<file path="src/rtl/wb_skid_pipeline_reg.sv">
// wb_skid_pipeline_reg: MEM/WB pipeline stage with 2-entry skid buffer, flush and saturating stall counter
module wb_skid_pipeline_reg #(
    parameter int DATA_W = 32,
    parameter int RD_W   = 5,
    parameter int CNT_W  = 16
) (
    input  logic              clk,
    input  logic              rst,
    input  logic              flush,
    input  logic              in_valid,
    output logic              in_ready,
    input  logic              in_regwrite,
    input  logic              in_memtoreg,
    input  logic [DATA_W-1:0] in_data_alu,
    input  logic [DATA_W-1:0] in_data_mem,
    input  logic [RD_W-1:0]   in_rd,
    output logic              out_valid,
    input  logic              out_ready,
    output logic              out_regwrite,
    output logic              out_memtoreg,
    output logic [DATA_W-1:0] out_data_alu,
    output logic [DATA_W-1:0] out_data_mem,
    output logic [RD_W-1:0]   out_rd,
    output logic [1:0]        occupancy,
    output logic [CNT_W-1:0]  stall_cnt
);
    localparam int P_W = 2 + 2 * DATA_W + RD_W;

    logic [P_W-1:0]   main_q, main_d, skid_q, skid_d, in_pld;
    logic             main_v_q, main_v_d, skid_v_q, skid_v_d;
    logic [CNT_W-1:0] stall_q, stall_d;
    logic             accept, pop;

    assign in_pld    = {in_regwrite, in_memtoreg, in_data_alu, in_data_mem, in_rd};
    assign in_ready  = ~skid_v_q;
    assign out_valid = main_v_q;
    assign accept    = in_valid & in_ready;
    assign pop       = main_v_q & out_ready;
    assign occupancy = {1'b0, main_v_q} + {1'b0, skid_v_q};
    assign stall_cnt = stall_q;
    assign {out_regwrite, out_memtoreg, out_data_alu, out_data_mem, out_rd} =
        {main_q[P_W-1] & main_v_q, main_q[P_W-2:0]};

    always_comb begin
        main_d   = main_q;
        skid_d   = skid_q;
        main_v_d = main_v_q;
        skid_v_d = skid_v_q;
        stall_d  = (main_v_q & ~out_ready & ~&stall_q) ? stall_q + 1'b1 : stall_q;
        if (flush) begin
            main_v_d = 1'b0;
            skid_v_d = 1'b0;
        end else if (!main_v_q) begin
            main_v_d = accept;
            main_d   = accept ? in_pld : main_q;
        end else if (skid_v_q) begin
            main_d   = pop ? skid_q : main_q;
            skid_v_d = ~pop;
        end else if (pop) begin
            main_v_d = accept;
            main_d   = accept ? in_pld : main_q;
        end else begin
            skid_v_d = accept;
            skid_d   = accept ? in_pld : skid_q;
        end
    end

    // Reset also clears payload so out_* read as zero afterwards; flush leaves it.
    always_ff @(posedge clk) begin
        if (!rst) begin
            main_q   <= '0;
            skid_q   <= '0;
            main_v_q <= 1'b0;
            skid_v_q <= 1'b0;
            stall_q  <= '0;
        end else begin
            main_q   <= main_d;
            skid_q   <= skid_d;
            main_v_q <= main_v_d;
            skid_v_q <= skid_v_d;
            stall_q  <= stall_d;
        end
    end
endmodule

</file>
<file path="config.mk">
export PLATFORM = ihp-sg13g2
export DESIGN_NAME = wb_skid_pipeline_reg
export DESIGN_NICKNAME = d
export VERILOG_FILES = /design/src/rtl/wb_skid_pipeline_reg.sv
export SDC_FILE = /design/constraint.sdc
export NUM_CORES = 1
export LEC_CHECK = 0
export ABC_AREA = 1
export CAP_MARGIN = 20
export CORE_ASPECT_RATIO = 0.8
export CORE_MARGIN = 22
export CORE_UTILIZATION = 62
export DETAILED_ROUTE_END_ITERATION = 10
export DONT_BUFFER_PORTS = 1
export GPL_ROUTABILITY_DRIVEN = 0
export PLACE_DENSITY = 0.82
export SYNTH_ARGS = -nofsm -noshare
export SYNTH_HDL_FRONTEND = slang
export SYNTH_SLANG_ARGS = --single-unit
</file>
<file path="constraint.sdc">
create_clock -name clk -period 1.75 [get_ports clk]
set_input_delay 0.175 -clock clk [delete_from_list [all_inputs] [get_ports clk]]
set_output_delay 0.175 -clock clk [all_outputs]
set_load 0.03 [all_outputs]
</file>
==> results of run 1 <==
## cell families (layout without fill, tap and decap cells)
family,after synthesis,after routing
buf+inv,226,404
simple gates,122,122
flops,160,160
other cells,1,160
compound gates,373,373
xor+xnor,6,6
## synth_stat cells, drive strengths merged
master,number,share of area
nand3,13,0.0085
o21ai,197,0.13
and2,1,0.00066
nand2,83,0.045
xor2,1,0.0010
xnor2,5,0.0052
nor2b,4,0.0026
nor2,14,0.0076
a22oi,17,0.013
a21oi,159,0.10
dfrbpq,160,0.57
inv,91,0.036
buf,135,0.073
nor3,6,0.0060
nand4,1,0.00079
tiehi,1,0.00052
## final cells by class
cell class,instances,area (µm²)
Clock buffer,49,1504
Multi-Input combinational cell,501,4549
Timing Repair Buffer,264,3351
Tie cell,160,1161
Inverter,91,500.8
Sequential cell,160,7842
Fill cell,649,3128
## through the flow
step / util / instance area, µm² / setup slack, ns / std cells
detailed placement: 0.6674 / 14710 / -0.001052 / 1005
finish: 0.8580 / 18910 / -0.06894 / 1225
CTS: 0.8419 / 18550 / 0.008046 / 1198
global placement: 0.6674 / 14710 / 0.08153 / 1005
global route: 0.8580 / 18910 / -0.1696 / 1225
floorplan: - / 15000 / 0.1962 / 1047
## power by group through the flow
stage | Clock (mW) | Combinational (mW) | Sequential, mW
finish | 3.96 | 0.579 | 5.28
global route | 4.12 | 0.624 | 5.29
CTS | 3.92 | 0.516 | 5.28
global placement | 0 | 0.260 | 5.32
floorplan | 0 | 0.368 | 5.19
detailed placement | 0 | 0.264 | 5.32
## flip-flops by register name, indices dropped and copies added (netlist names)
register,flops
main_q,71
stall_cnt,16
out_valid,1
skid_q,71
skid_v_q,1
## final timing paths
kind                              from                         to  slack [ns]
max reg2reg  stall_cnt[1]$_SDFFE_PN0P_  stall_cnt[7]$_SDFFE_PN0P_       -0.07
min reg2reg    skid_q[55]$_SDFFE_PN0P_    skid_q[55]$_SDFFE_PN0P_        0.29
max          stall_cnt[1]$_SDFFE_PN0P_  stall_cnt[7]$_SDFFE_PN0P_       -0.07
min                    in_data_alu[23]    main_q[60]$_SDFFE_PN0P_        0.02
## worst max-delay path, delay by kind of cell (launching register included)
kind	cells	cell delay, ns
DFF	1	0.20
buffers and inverters	2	0.21
and+or+nand+nor	10	1.26
## routing by layer
metal,global-route usage,up-vias,wire length (µm)
Metal1,-,3562,-
Metal2,0.3458,3698,19930
Metal3,0.1807,538,15400
Metal4,0.004116,11,3517
Metal5,0,-,143
## cells in the final DEF, fill, tap and decap left out, types with 2 or more instances in the layout
cell	synthesis	final
sg13g2_nor2_1	13	12
sg13g2_buf_8	1	36
sg13g2_a22oi_1	17	17
sg13g2_nor2_2	1	2
sg13g2_nand3_1	13	13
sg13g2_nor3_2	4	5
sg13g2_inv_2	0	3
sg13g2_dlygate4sd3_1	0	144
sg13g2_a21oi_1	159	156
sg13g2_buf_1	127	91
sg13g2_nor2b_2	0	2
sg13g2_tiehi	1	160
sg13g2_dfrbpq_1	160	158
sg13g2_nand2_2	6	13
sg13g2_buf_16	0	16
sg13g2_xnor2_1	5	5
sg13g2_buf_4	1	6
sg13g2_nand2_1	77	70
sg13g2_a21oi_2	0	3
sg13g2_nor2b_1	4	2
sg13g2_inv_1	91	88
sg13g2_buf_2	6	20
sg13g2_o21ai_1	197	197
sg13g2_dfrbpq_2	0	2
## what timing repair did
| action | in CTS | in global routing |
|---|---|---|
| hold buffers | 142 | 2 |
| gates resized for setup | 1 | 44 |
| endpoints found under the setup margin | 12 | 60 |
| endpoints found under the hold margin | 152 | 2 |
| pin swaps | 1 | 9 |
| setup buffers | 2 | 11 |
==> flow_metrics.env, run 1 <==
export IMPL_post_synth_instance_area_um2=13840
export IMPL_route_detailed_wl_per_inst_um=31.83
export IMPL_simple_logic_cell_fraction_of_the_synthesized_area=0.07130
export IMPL_port_buffers=0
export IMPL_floorplan_core_area_um2=22040
export IMPL_violations="max-fanout violations, negative setup slack"
export IMPL_final_hold_worst_slack_ns=0.01798
export IMPL_nNetsFinal=1303
export IMPL_synth_seq_cells=160
export IMPL_cts_sinks=160
export IMPL_cts_htree_levels=5
export IMPL_die_y_um=177.7
export IMPL_antenna_found_initial=0
export IMPL_inserted_diodes=0
export IMPL_first_iter_violations=677
export IMPL_clkSlewWorstSetupHoldPaths_ns=0.03
export IMPL_cts_path_max_buffers=3
export IMPL_die_area_um2=37500
export IMPL_totalWireLength_um=38990
export IMPL_timing_final_max_slew_violations=0
export IMPL_ir_drop_v=0.006827
export IMPL_start_kind="flop"
export IMPL_syn_avg_cell_area_um2=15.59
export IMPL_power_frac_clock=0.403
export IMPL_gr_total_overflow=0
export IMPL_period_needed_ns=1.819
export IMPL_rsz0062_at_grt="yes"
export IMPL_total_leakage_power_nw=379.8
export IMPL_final_hold_violation_count=0
export IMPL_drcViolationCount=0
export IMPL_detailroute_via_count=7809
export IMPL_first_global_vias=7236
export IMPL_synth_compound_gate_area_share=0.2466
export IMPL_post_synth_xor_area_fraction=0.006291
export IMPL_clock_latency_ns=0.36
export IMPL_final_layout_size_suffix_gt1_frac=0.08816
export IMPL_yosysUniqueCellTypes=22
export IMPL_tritoncts_num_buffers=49
export IMPL_postRouteAntennaNets=0
export IMPL_fmax_ghz=0.5498
export IMPL_grt_use_total=0.1272
export IMPL_cellInternalPower_mw=8.097
export IMPL_fin_ws_ns=-0.06894
export IMPL_power_per_cell_area_nw_per_um2=519.2
export IMPL_post_synth_inst_count=888
export IMPL_total_power_mw=9.817
export IMPL_worst_clock_skew_ns=0.006690
export IMPL_status="finished with violations"
export IMPL_setup_worst_path_end_class="flop"
export IMPL_synth_comb_area_leader="compound AO/OA/AOI/OAI gates"
export IMPL_crit_slowest_cell="sg13g2_nand3_1"
export IMPL_yosys_mux_area_fraction=0
export IMPL_comb_power_share=0.059
export IMPL_fanout_violations=1
export IMPL_holdPathStages=2
export IMPL_initial_core_util=0.6282
export IMPL_slew_limit_headroom=0.8691
export IMPL_timing_critical_path_arrival_ns=2.05
export IMPL_die_x_um=211.1
export IMPL_cts_tree="done"
export IMPL_min_path_type="input pin to flop"
export IMPL_global_route_wire_length_before_repair_um=54170
export IMPL_grt_start_max_net_pins=74
export IMPL_areaGrowthSynthToFinish_pct=36.58
export IMPL_tap_cells=0
export IMPL_reg2regPathDepth=12
export IMPL_power_switching_share=0.1751
export IMPL_crit_fanout=6
export IMPL_via_per_inst=6.375
export IMPL_worst_slew_pin_slew_ns=0.3283
export IMPL_setup_tns_ns=-0.4384
export IMPL_hpwl_um=20120
export IMPL_power_net_switching_mw=1.719
export IMPL_core_rowCount=35
export IMPL_criticalPathCategory="flop to flop"
export IMPL_yosysWarnings=1
export IMPL_synth_sequential_area_ratio=0.5662
export IMPL_worstPathRequired_ns=1.98
export IMPL_path_cells="nand2_2, nor3_2, nand4_1, nor3_2, nand3_1, nor3_2, nand3_1, buf_4, buf_2, nand3_1, nand2_1, nor2b_1"
export IMPL_drt_pass1_iter_count=5
export IMPL_io_pins=167
export IMPL_final_setup_viol_count=14
export IMPL_number_of_max_cap_violations=0
export IMPL_seq_power_share=0.538
export IMPL_period_utilization=1.039
export IMPL_cts_root_buf="sg13g2_buf_8"
export IMPL_slowest_delay_ns=0.21
Note: power is estimated with default switching activity, not from simulation.
==> run 2: changes to the inputs <==
--- a/config.mk
+++ b/config.mk
@@ -6,14 +6,16 @@
 export NUM_CORES = 1
 export LEC_CHECK = 0
 export ABC_AREA = 1
-export CAP_MARGIN = 20
+export CAP_MARGIN = 10
+export CELL_PAD_IN_SITES_DETAIL_PLACEMENT = 1
+export CELL_PAD_IN_SITES_GLOBAL_PLACEMENT = 1
 export CORE_ASPECT_RATIO = 0.8
 export CORE_MARGIN = 22
-export CORE_UTILIZATION = 62
+export CORE_UTILIZATION = 52
 export DETAILED_ROUTE_END_ITERATION = 10
 export DONT_BUFFER_PORTS = 1
 export GPL_ROUTABILITY_DRIVEN = 0
-export PLACE_DENSITY = 0.82
+export PLACE_DENSITY_LB_ADDON = 0.1
 export SYNTH_ARGS = -nofsm -noshare
 export SYNTH_HDL_FRONTEND = slang
 export SYNTH_SLANG_ARGS = --single-unit
==> constraint.sdc (replaced) <==
create_clock -name clk -period 2.3 [get_ports clk]
set_input_delay 0.23 -clock clk [delete_from_list [all_inputs] [get_ports clk]]
set_output_delay 0.23 -clock clk [all_outputs]
set_load 0.03 [all_outputs]
==> run 2 against run 1 <==
  * The flow finishes with violations (negative hold slack, max-fanout violations)
  * Sequential power decreased by 24%
  * Setup slack improved by 0.34 ns
  * Non-clock buffer count shrank 136
  * Flip-flop and latch count stayed put
  * Via count is 15% lower
  * Clock power shrank 24%
  * Global-route usage down 2.0 points
  * Critical path depth shrank 3
  * Cell area shrank 10%
  * Utilization down 21 points
  * Combinational power shrank 50%
==> flow_metrics.env, run 2 (same netlist as run 1, synthesis figures left out) <==
export IMPL_status="finished with violations"
export IMPL_violations="negative hold slack, max-fanout violations"
export IMPL_period_needed_ns=2.029
export IMPL_via_per_inst=6.096
export IMPL_timing_critical_path_arrival_ns=2.28
export IMPL_final_setup_viol_count=0
export IMPL_fmax_ghz=0.4929
export IMPL_tritoncts_num_buffers=49
export IMPL_first_iter_violations=419
export IMPL_die_y_um=189.9
export IMPL_detailroute_via_count=6639
export IMPL_port_buffers=0
export IMPL_gr_usage_metal3=0.1589
export IMPL_slew_limit_headroom=0.8402
export IMPL_criticalPathCategory="flop to flop"
export IMPL_place_ws_ns=0.3475
export IMPL_final_hold_worst_slack_ns=-0.02125
export IMPL_worst_path_buf_inv=5
export IMPL_gr_total_overflow=0
export IMPL_fanout_violations=1
export IMPL_worst_r2r_startpoint="skid_v_q$_SDFFE_PP0P_"
export IMPL_global_route_usage_metal4=0.001134
export IMPL_setup_worst_path_end_class="flop"
export IMPL_areaGrowthSynthToFinish_pct=22.39
export IMPL_period_utilization=0.8820
export IMPL_critical_path_top_delay_family="buffers and inverters"
export IMPL_die_area_um2=43010
export IMPL_fin_ws_ns=0.2713
export IMPL_slowest_delay_ns=0.41
export IMPL_total_leakage_power_nw=567.2
export IMPL_timing_final_max_slew_violations=0
export IMPL_clock_latency_ns=0.37
export IMPL_final_common_cell="sg13g2_o21ai_1"
export IMPL_worst_slew_pin_slew_ns=0.4007
export IMPL_min_delay_worst_endpoint="main_q[63]$_SDFFE_PN0P_"
export IMPL_reg2regPathDepth=9
export IMPL_crit_reg2reg_capture="skid_q[4]$_SDFFE_PN0P_"
export IMPL_min_delay_start="rst"
export IMPL_hpwl_um=23880
export IMPL_inserted_diodes=0
export IMPL_worst_clock_skew_ns=0.005273
export IMPL_final_layout_size_suffix_gt1_frac=0.05877
export IMPL_power_per_cell_area_nw_per_um2=431.3
export IMPL_cts_path_max_buffers=3
export IMPL_cts_sinks=160
export IMPL_cts_tree="done"
export IMPL_reg2reg_setup_slack_ns=0.27
export IMPL_tap_cells=0
export IMPL_totalWireLength_um=34550
export IMPL_final_hold_violation_count=18
export IMPL_rsz0062_at_grt="no"
export IMPL_start_kind="flop"
export IMPL_mostFrequentLayoutCells="sg13g2_o21ai_1, sg13g2_dfrbpq_1, sg13g2_tiehi, sg13g2_a21oi_1, sg13g2_inv_1"
export IMPL_drt_pass1_iter_count=4
export IMPL_grt_start_max_net_pins=152
export IMPL_total_power_mw=7.308
export IMPL_ir_drop_v=0.009989
export IMPL_nFillCells=1672
export IMPL_first_global_vias=7058
export IMPL_antenna_found_initial=0
export IMPL_clkSlewWorstSetupHoldPaths_ns=0.03
export IMPL_floorplan_core_area_um2=26130
export IMPL_cts_resized=0
export IMPL_path_cells="inv_1, nand2_1, inv_1, nand3_1, buf_1, buf_1, o21ai_1, dlygate4sd3_1, a21oi_1"
export IMPL_core_rowCount=38
export IMPL_globalRoute_busiestLayer="Metal2"
export IMPL_design_area_um2=16940
export IMPL_route_detailed_wl_per_inst_um=31.72
export IMPL_grt_use_total=0.1068
export IMPL_nNetsFinal=1167
export IMPL_crit_slowest_cell="sg13g2_dlygate4sd3_1"
export IMPL_io_pins=167
export IMPL_setup_tns_ns=0
export IMPL_crit_fanout=6
export IMPL_postPlaceCellArea_um2=14520
export IMPL_worstPathRequired_ns=2.55
export IMPL_grt_metal2_usage=0.2810
export IMPL_min_path_type="input pin to flop"
export IMPL_cts_root_buf="sg13g2_buf_8"
export IMPL_initial_core_util=0.5298
export IMPL_drcViolationCount=0
export IMPL_number_of_max_cap_violations=0
export IMPL_holdPathStages=2
export IMPL_die_x_um=226.4
export IMPL_cts_htree_levels=5
export IMPL_postRouteAntennaNets=0
export IMPL_global_route_wire_length_before_repair_um=52110
==> run 2: cell count changes in the layout (fill, tap and decap cells not counted), sizes merged <==
cell,previous run,this run
dlygate4sd3,144,56
buf,169,121
==> run 2: final cells by class <==
cell class	instances	area, µm²	area share
flip-flops and latches	160	7838	0.4626
multi-input cells	501	4489	0.2649
clock buffers	49	1504	0.08878
repair buffers	128	1455	0.08589
tie cells	160	1161	0.06854
inverters	91	495.3	0.02924
==> run 2: stage by stage <==
| stage | instances | utilization |
|---|---|---|
| 5_1_grt | 1089 | 0.6484 |
| 4_1_cts | 1083 | 0.6446 |
| 2_1_floorplan | 1047 | - |
| 3_5_place_dp | 984 | 0.5558 |
| 6_report | 1089 | 0.6484 |
| 3_3_place_gp | 984 | 0.5558 |
==> run 2: routing by layer <==
metal	routed length, µm	vias to the layer above
Metal4	782	0
Metal3	14520	159
Metal5	0	-
Metal1	-	3282
Metal2	19240	3198
==> run 2: power by group <==
| group | total (mW) | switching, mW | internal [mW] |
|---|---|---|---|
| Sequential | 4.02 | 0.129 | 3.89 |
| Combinational | 0.287 | 0.175 | 0.112 |
| Clock | 3.00 | 0.937 | 2.06 |
| Total | 7.31 | 1.24 | 6.07 |
==> run 2: how the worst max path moves through the flow <==
stage                              start  depth (start not counted)  slack [ns]                    endpoint
6_report           skid_v_q$_SDFFE_PP0P_                          9        0.27      skid_q[4]$_SDFFE_PN0P_
5_1_grt            skid_v_q$_SDFFE_PP0P_                          9        0.08      skid_q[4]$_SDFFE_PN0P_
4_1_cts            skid_v_q$_SDFFE_PP0P_                          9        0.30      skid_q[4]$_SDFFE_PN0P_
3_5_place_dp   stall_cnt[2]$_SDFFE_PN0P_                         11        0.35  stall_cnt[10]$_SDFFE_PN0P_
3_3_place_gp   stall_cnt[2]$_SDFFE_PN0P_                         12        0.49   stall_cnt[3]$_SDFFE_PN0P_
2_1_floorplan  stall_cnt[1]$_SDFFE_PN0P_                         12        0.75   stall_cnt[0]$_SDFFE_PN0P_
==> run 2: timing repair <==
| action | CTS | global route |
|---|---|---|
| hold buffers | 50 | 6 |
| setup buffers | 0 | 0 |
| endpoints found under the hold margin | 44 | 6 |
==> run 3: changes to the inputs <==
--- a/config.mk
+++ b/config.mk
@@ -12,6 +12,7 @@
 export CORE_ASPECT_RATIO = 0.8
 export CORE_MARGIN = 22
 export CORE_UTILIZATION = 52
+export CTS_BUF_LIST = sg13g2_buf_16
 export DETAILED_ROUTE_END_ITERATION = 10
 export DONT_BUFFER_PORTS = 1
 export GPL_ROUTABILITY_DRIVEN = 0
==> constraint.sdc (replaced) <==
create_clock -name clk -period 2.3 [get_ports clk]
set_input_delay 0.115 -clock clk [delete_from_list [all_inputs] [get_ports clk]]
set_output_delay 0.115 -clock clk [all_outputs]
set_load 0.03 [all_outputs]
==> run 3 against run 2 <==
  * Sequential power barely moved
  * Setup slack got worse by 0.073 ns
  * Register-to-register slack worse by 0.07 ns
  * The run still ends with negative hold slack, max-fanout violations unresolved
  * Power is 18% higher
  * Die area is the same
  * Hold slack lost 0.016 ns
  * Combinational power is 30% higher
  * Via count up 7.1%
  * Critical endpoint is now main_q[16]$_SDFFE_PN0P_
  * Global-route usage is 1.4 points higher
  * Largest cell class unchanged
==> flow_metrics.env, run 3 (same netlist as run 1, synthesis figures left out) <==
export IMPL_worstPathRequired_ns=2.47
export IMPL_initial_core_util=0.5298
export IMPL_grt_use_total=0.1206
export IMPL_crit_fanout=8
export IMPL_grt_start_max_net_pins=91
export IMPL_gr_total_overflow=0
export IMPL_core_rowCount=38
export IMPL_drcViolationCount=0
export IMPL_global_route_wire_length_before_repair_um=58410
export IMPL_clkSlewWorstSetupHoldPaths_ns=0.02
export IMPL_floorplan_core_area_um2=26130
export IMPL_timing_critical_path_from="out_valid$_SDFF_PP0_"
export IMPL_antenna_found_initial=0
export IMPL_period_needed_ns=2.101
export IMPL_cts_path_max_buffers=3
export IMPL_nNetsFinal=1218
export IMPL_timing_final_max_slew_violations=0
export IMPL_tap_cells=0
export IMPL_detailroute_via_count=7111
export IMPL_ir_drop_v=0.007515
export IMPL_rsz0062_at_grt="no"
export IMPL_worst_r2r_startpoint="out_valid$_SDFF_PP0_"
export IMPL_io_pins=167
export IMPL_total_leakage_power_nw=508.6
export IMPL_start_kind="flop"
export IMPL_totalWireLength_um=39450
export IMPL_timing_critical_path_arrival_ns=2.27
export IMPL_worst_clock_skew_ns=0.005839
export IMPL_cts_htree_levels=5
export IMPL_min_path_type="input pin to flop"
export IMPL_tritoncts_num_buffers=49
export IMPL_setup_worst_path_end_class="flop"
export IMPL_number_of_max_cap_violations=0
export IMPL_die_area_um2=43010
export IMPL_clock_latency_ns=0.29
export IMPL_cts_root_buf="sg13g2_buf_16"
export IMPL_reg2regPathDepth=9
export IMPL_nFillCells=1564
export IMPL_fanout_violations=1
export IMPL_final_hold_violation_count=57
export IMPL_worst_slew_pin_slew_ns=0.3378
export IMPL_cts_sinks=160
export IMPL_crit_path_end="main_q[16]$_SDFFE_PN0P_"
export IMPL_first_iter_violations=607
export IMPL_first_global_vias=7342
export IMPL_final_setup_viol_count=0
export IMPL_via_per_inst=6.238
export IMPL_postRouteAntennaNets=0
export IMPL_criticalPathCategory="flop to flop"
export IMPL_port_buffers=0
export IMPL_violations="negative hold slack, max-fanout violations"
export IMPL_final_hold_worst_slack_ns=-0.03751
export IMPL_mostFrequentLayoutCells="sg13g2_o21ai_1, sg13g2_dfrbpq_1, sg13g2_tiehi, sg13g2_a21oi_1, sg13g2_dlygate4sd3_1"
export IMPL_power_per_cell_area_nw_per_um2=469.6
export IMPL_setup_tns_ns=0
export IMPL_drt_pass1_iter_count=4
export IMPL_period_utilization=0.9137
export IMPL_route_detailed_wl_per_inst_um=34.60
export IMPL_reg2reg_setup_slack_ns=0.20
export IMPL_final_common_cell="sg13g2_o21ai_1"
export IMPL_status="finished with violations"
export IMPL_die_x_um=226.4
export IMPL_hpwl_um=23880
export IMPL_areaGrowthSynthToFinish_pct=32.84
export IMPL_cts_tree="done"
export IMPL_slew_limit_headroom=0.8653
export IMPL_die_y_um=189.9
export IMPL_inserted_diodes=0
export IMPL_fmax_ghz=0.4759
export IMPL_crit_reg2reg_capture="main_q[16]$_SDFFE_PN0P_"
export IMPL_final_layout_size_suffix_gt1_frac=0.05789
## run 3: cell count changes in the layout (fill, tap and decap cells not counted), sizes merged
cell,change
dlygate4sd3,+39
buf,+12
## run 3: per-layer routing
layer / vias to the layer above / global-route usage / routed length (µm)
Metal5: - / 0 / 0
Metal1: 3393 / - / -
Metal4: 0 / 0.004740 / 1557
Metal3: 249 / 0.1682 / 15640
Metal2: 3469 / 0.3287 / 22250
## run 3: area by class of cell
class	instances	area (µm²)	share of cell area
clock buffer	49	2223	0.1209
sequential	160	7838	0.4262
inverter	91	495.3	0.02693
tie	160	1161	0.06314
multi-input combinational	501	4492	0.2443
timing repair buffer	179	2181	0.1186
## run 3: critical path, cell delays in order, from the launching register on
cell                  delay [ns]
sg13g2_dfrbpq_1             0.30
sg13g2_inv_1                0.10
sg13g2_nor2_2               0.07
sg13g2_nor2_1               0.28
sg13g2_nor2b_2              0.28
sg13g2_buf_2                0.20
sg13g2_buf_1                0.15
sg13g2_o21ai_1              0.13
sg13g2_a21oi_1              0.09
sg13g2_dlygate4sd3_1        0.38
## run 3: through the flow
| step | instance area, µm² | std cells | util | total power [mW] | setup slack [ns] |
|---|---|---|---|---|---|
| finish | 18390 | 1140 | 0.7038 | 8.636 | 0.1986 |
| detailed placement | 14520 | 984 | 0.5558 | 4.257 | 0.3475 |
| CTS | 18280 | 1127 | 0.6996 | 8.561 | 0.1106 |
| floorplan | 15000 | 1047 | - | 4.227 | 0.7462 |
| global route | 18390 | 1140 | 0.7038 | 8.798 | 0.01204 |
| global placement | 14520 | 984 | 0.5558 | 4.241 | 0.4861 |
## run 3: repair_timing
item / CTS / global route
endpoints found under the setup margin: 0 / 5
endpoints found under the hold margin: 129 / 1
setup buffers: 0 / 3
resized for setup: 0 / 1
hold buffers: 94 / 1
## run 3: worst min-delay path by stage
stage                    startpoint                 endpoint  slack [ns]  cells past startpoint
finish                          rst  skid_q[23]$_SDFFE_PN0P_       -0.04                      2
global route         in_data_alu[4]  main_q[41]$_SDFFE_PN0P_        0.01                      2
CTS                 in_data_mem[31]  main_q[36]$_SDFFE_PN0P_       0.004                      2
detailed placement         in_valid    skid_v_q$_SDFFE_PP0P_        0.26                      2
global placement           in_valid    skid_v_q$_SDFFE_PP0P_        0.25                      2
floorplan                  in_valid    skid_v_q$_SDFFE_PP0P_        0.23                      2
## run 3: report_power, final
part	total [mW]	internal [mW]	switching (mW)
clock	4.23	3.08	1.15
sequential	4.03	3.90	0.131
combinational	0.372	0.152	0.220
total	8.64	7.13	1.50
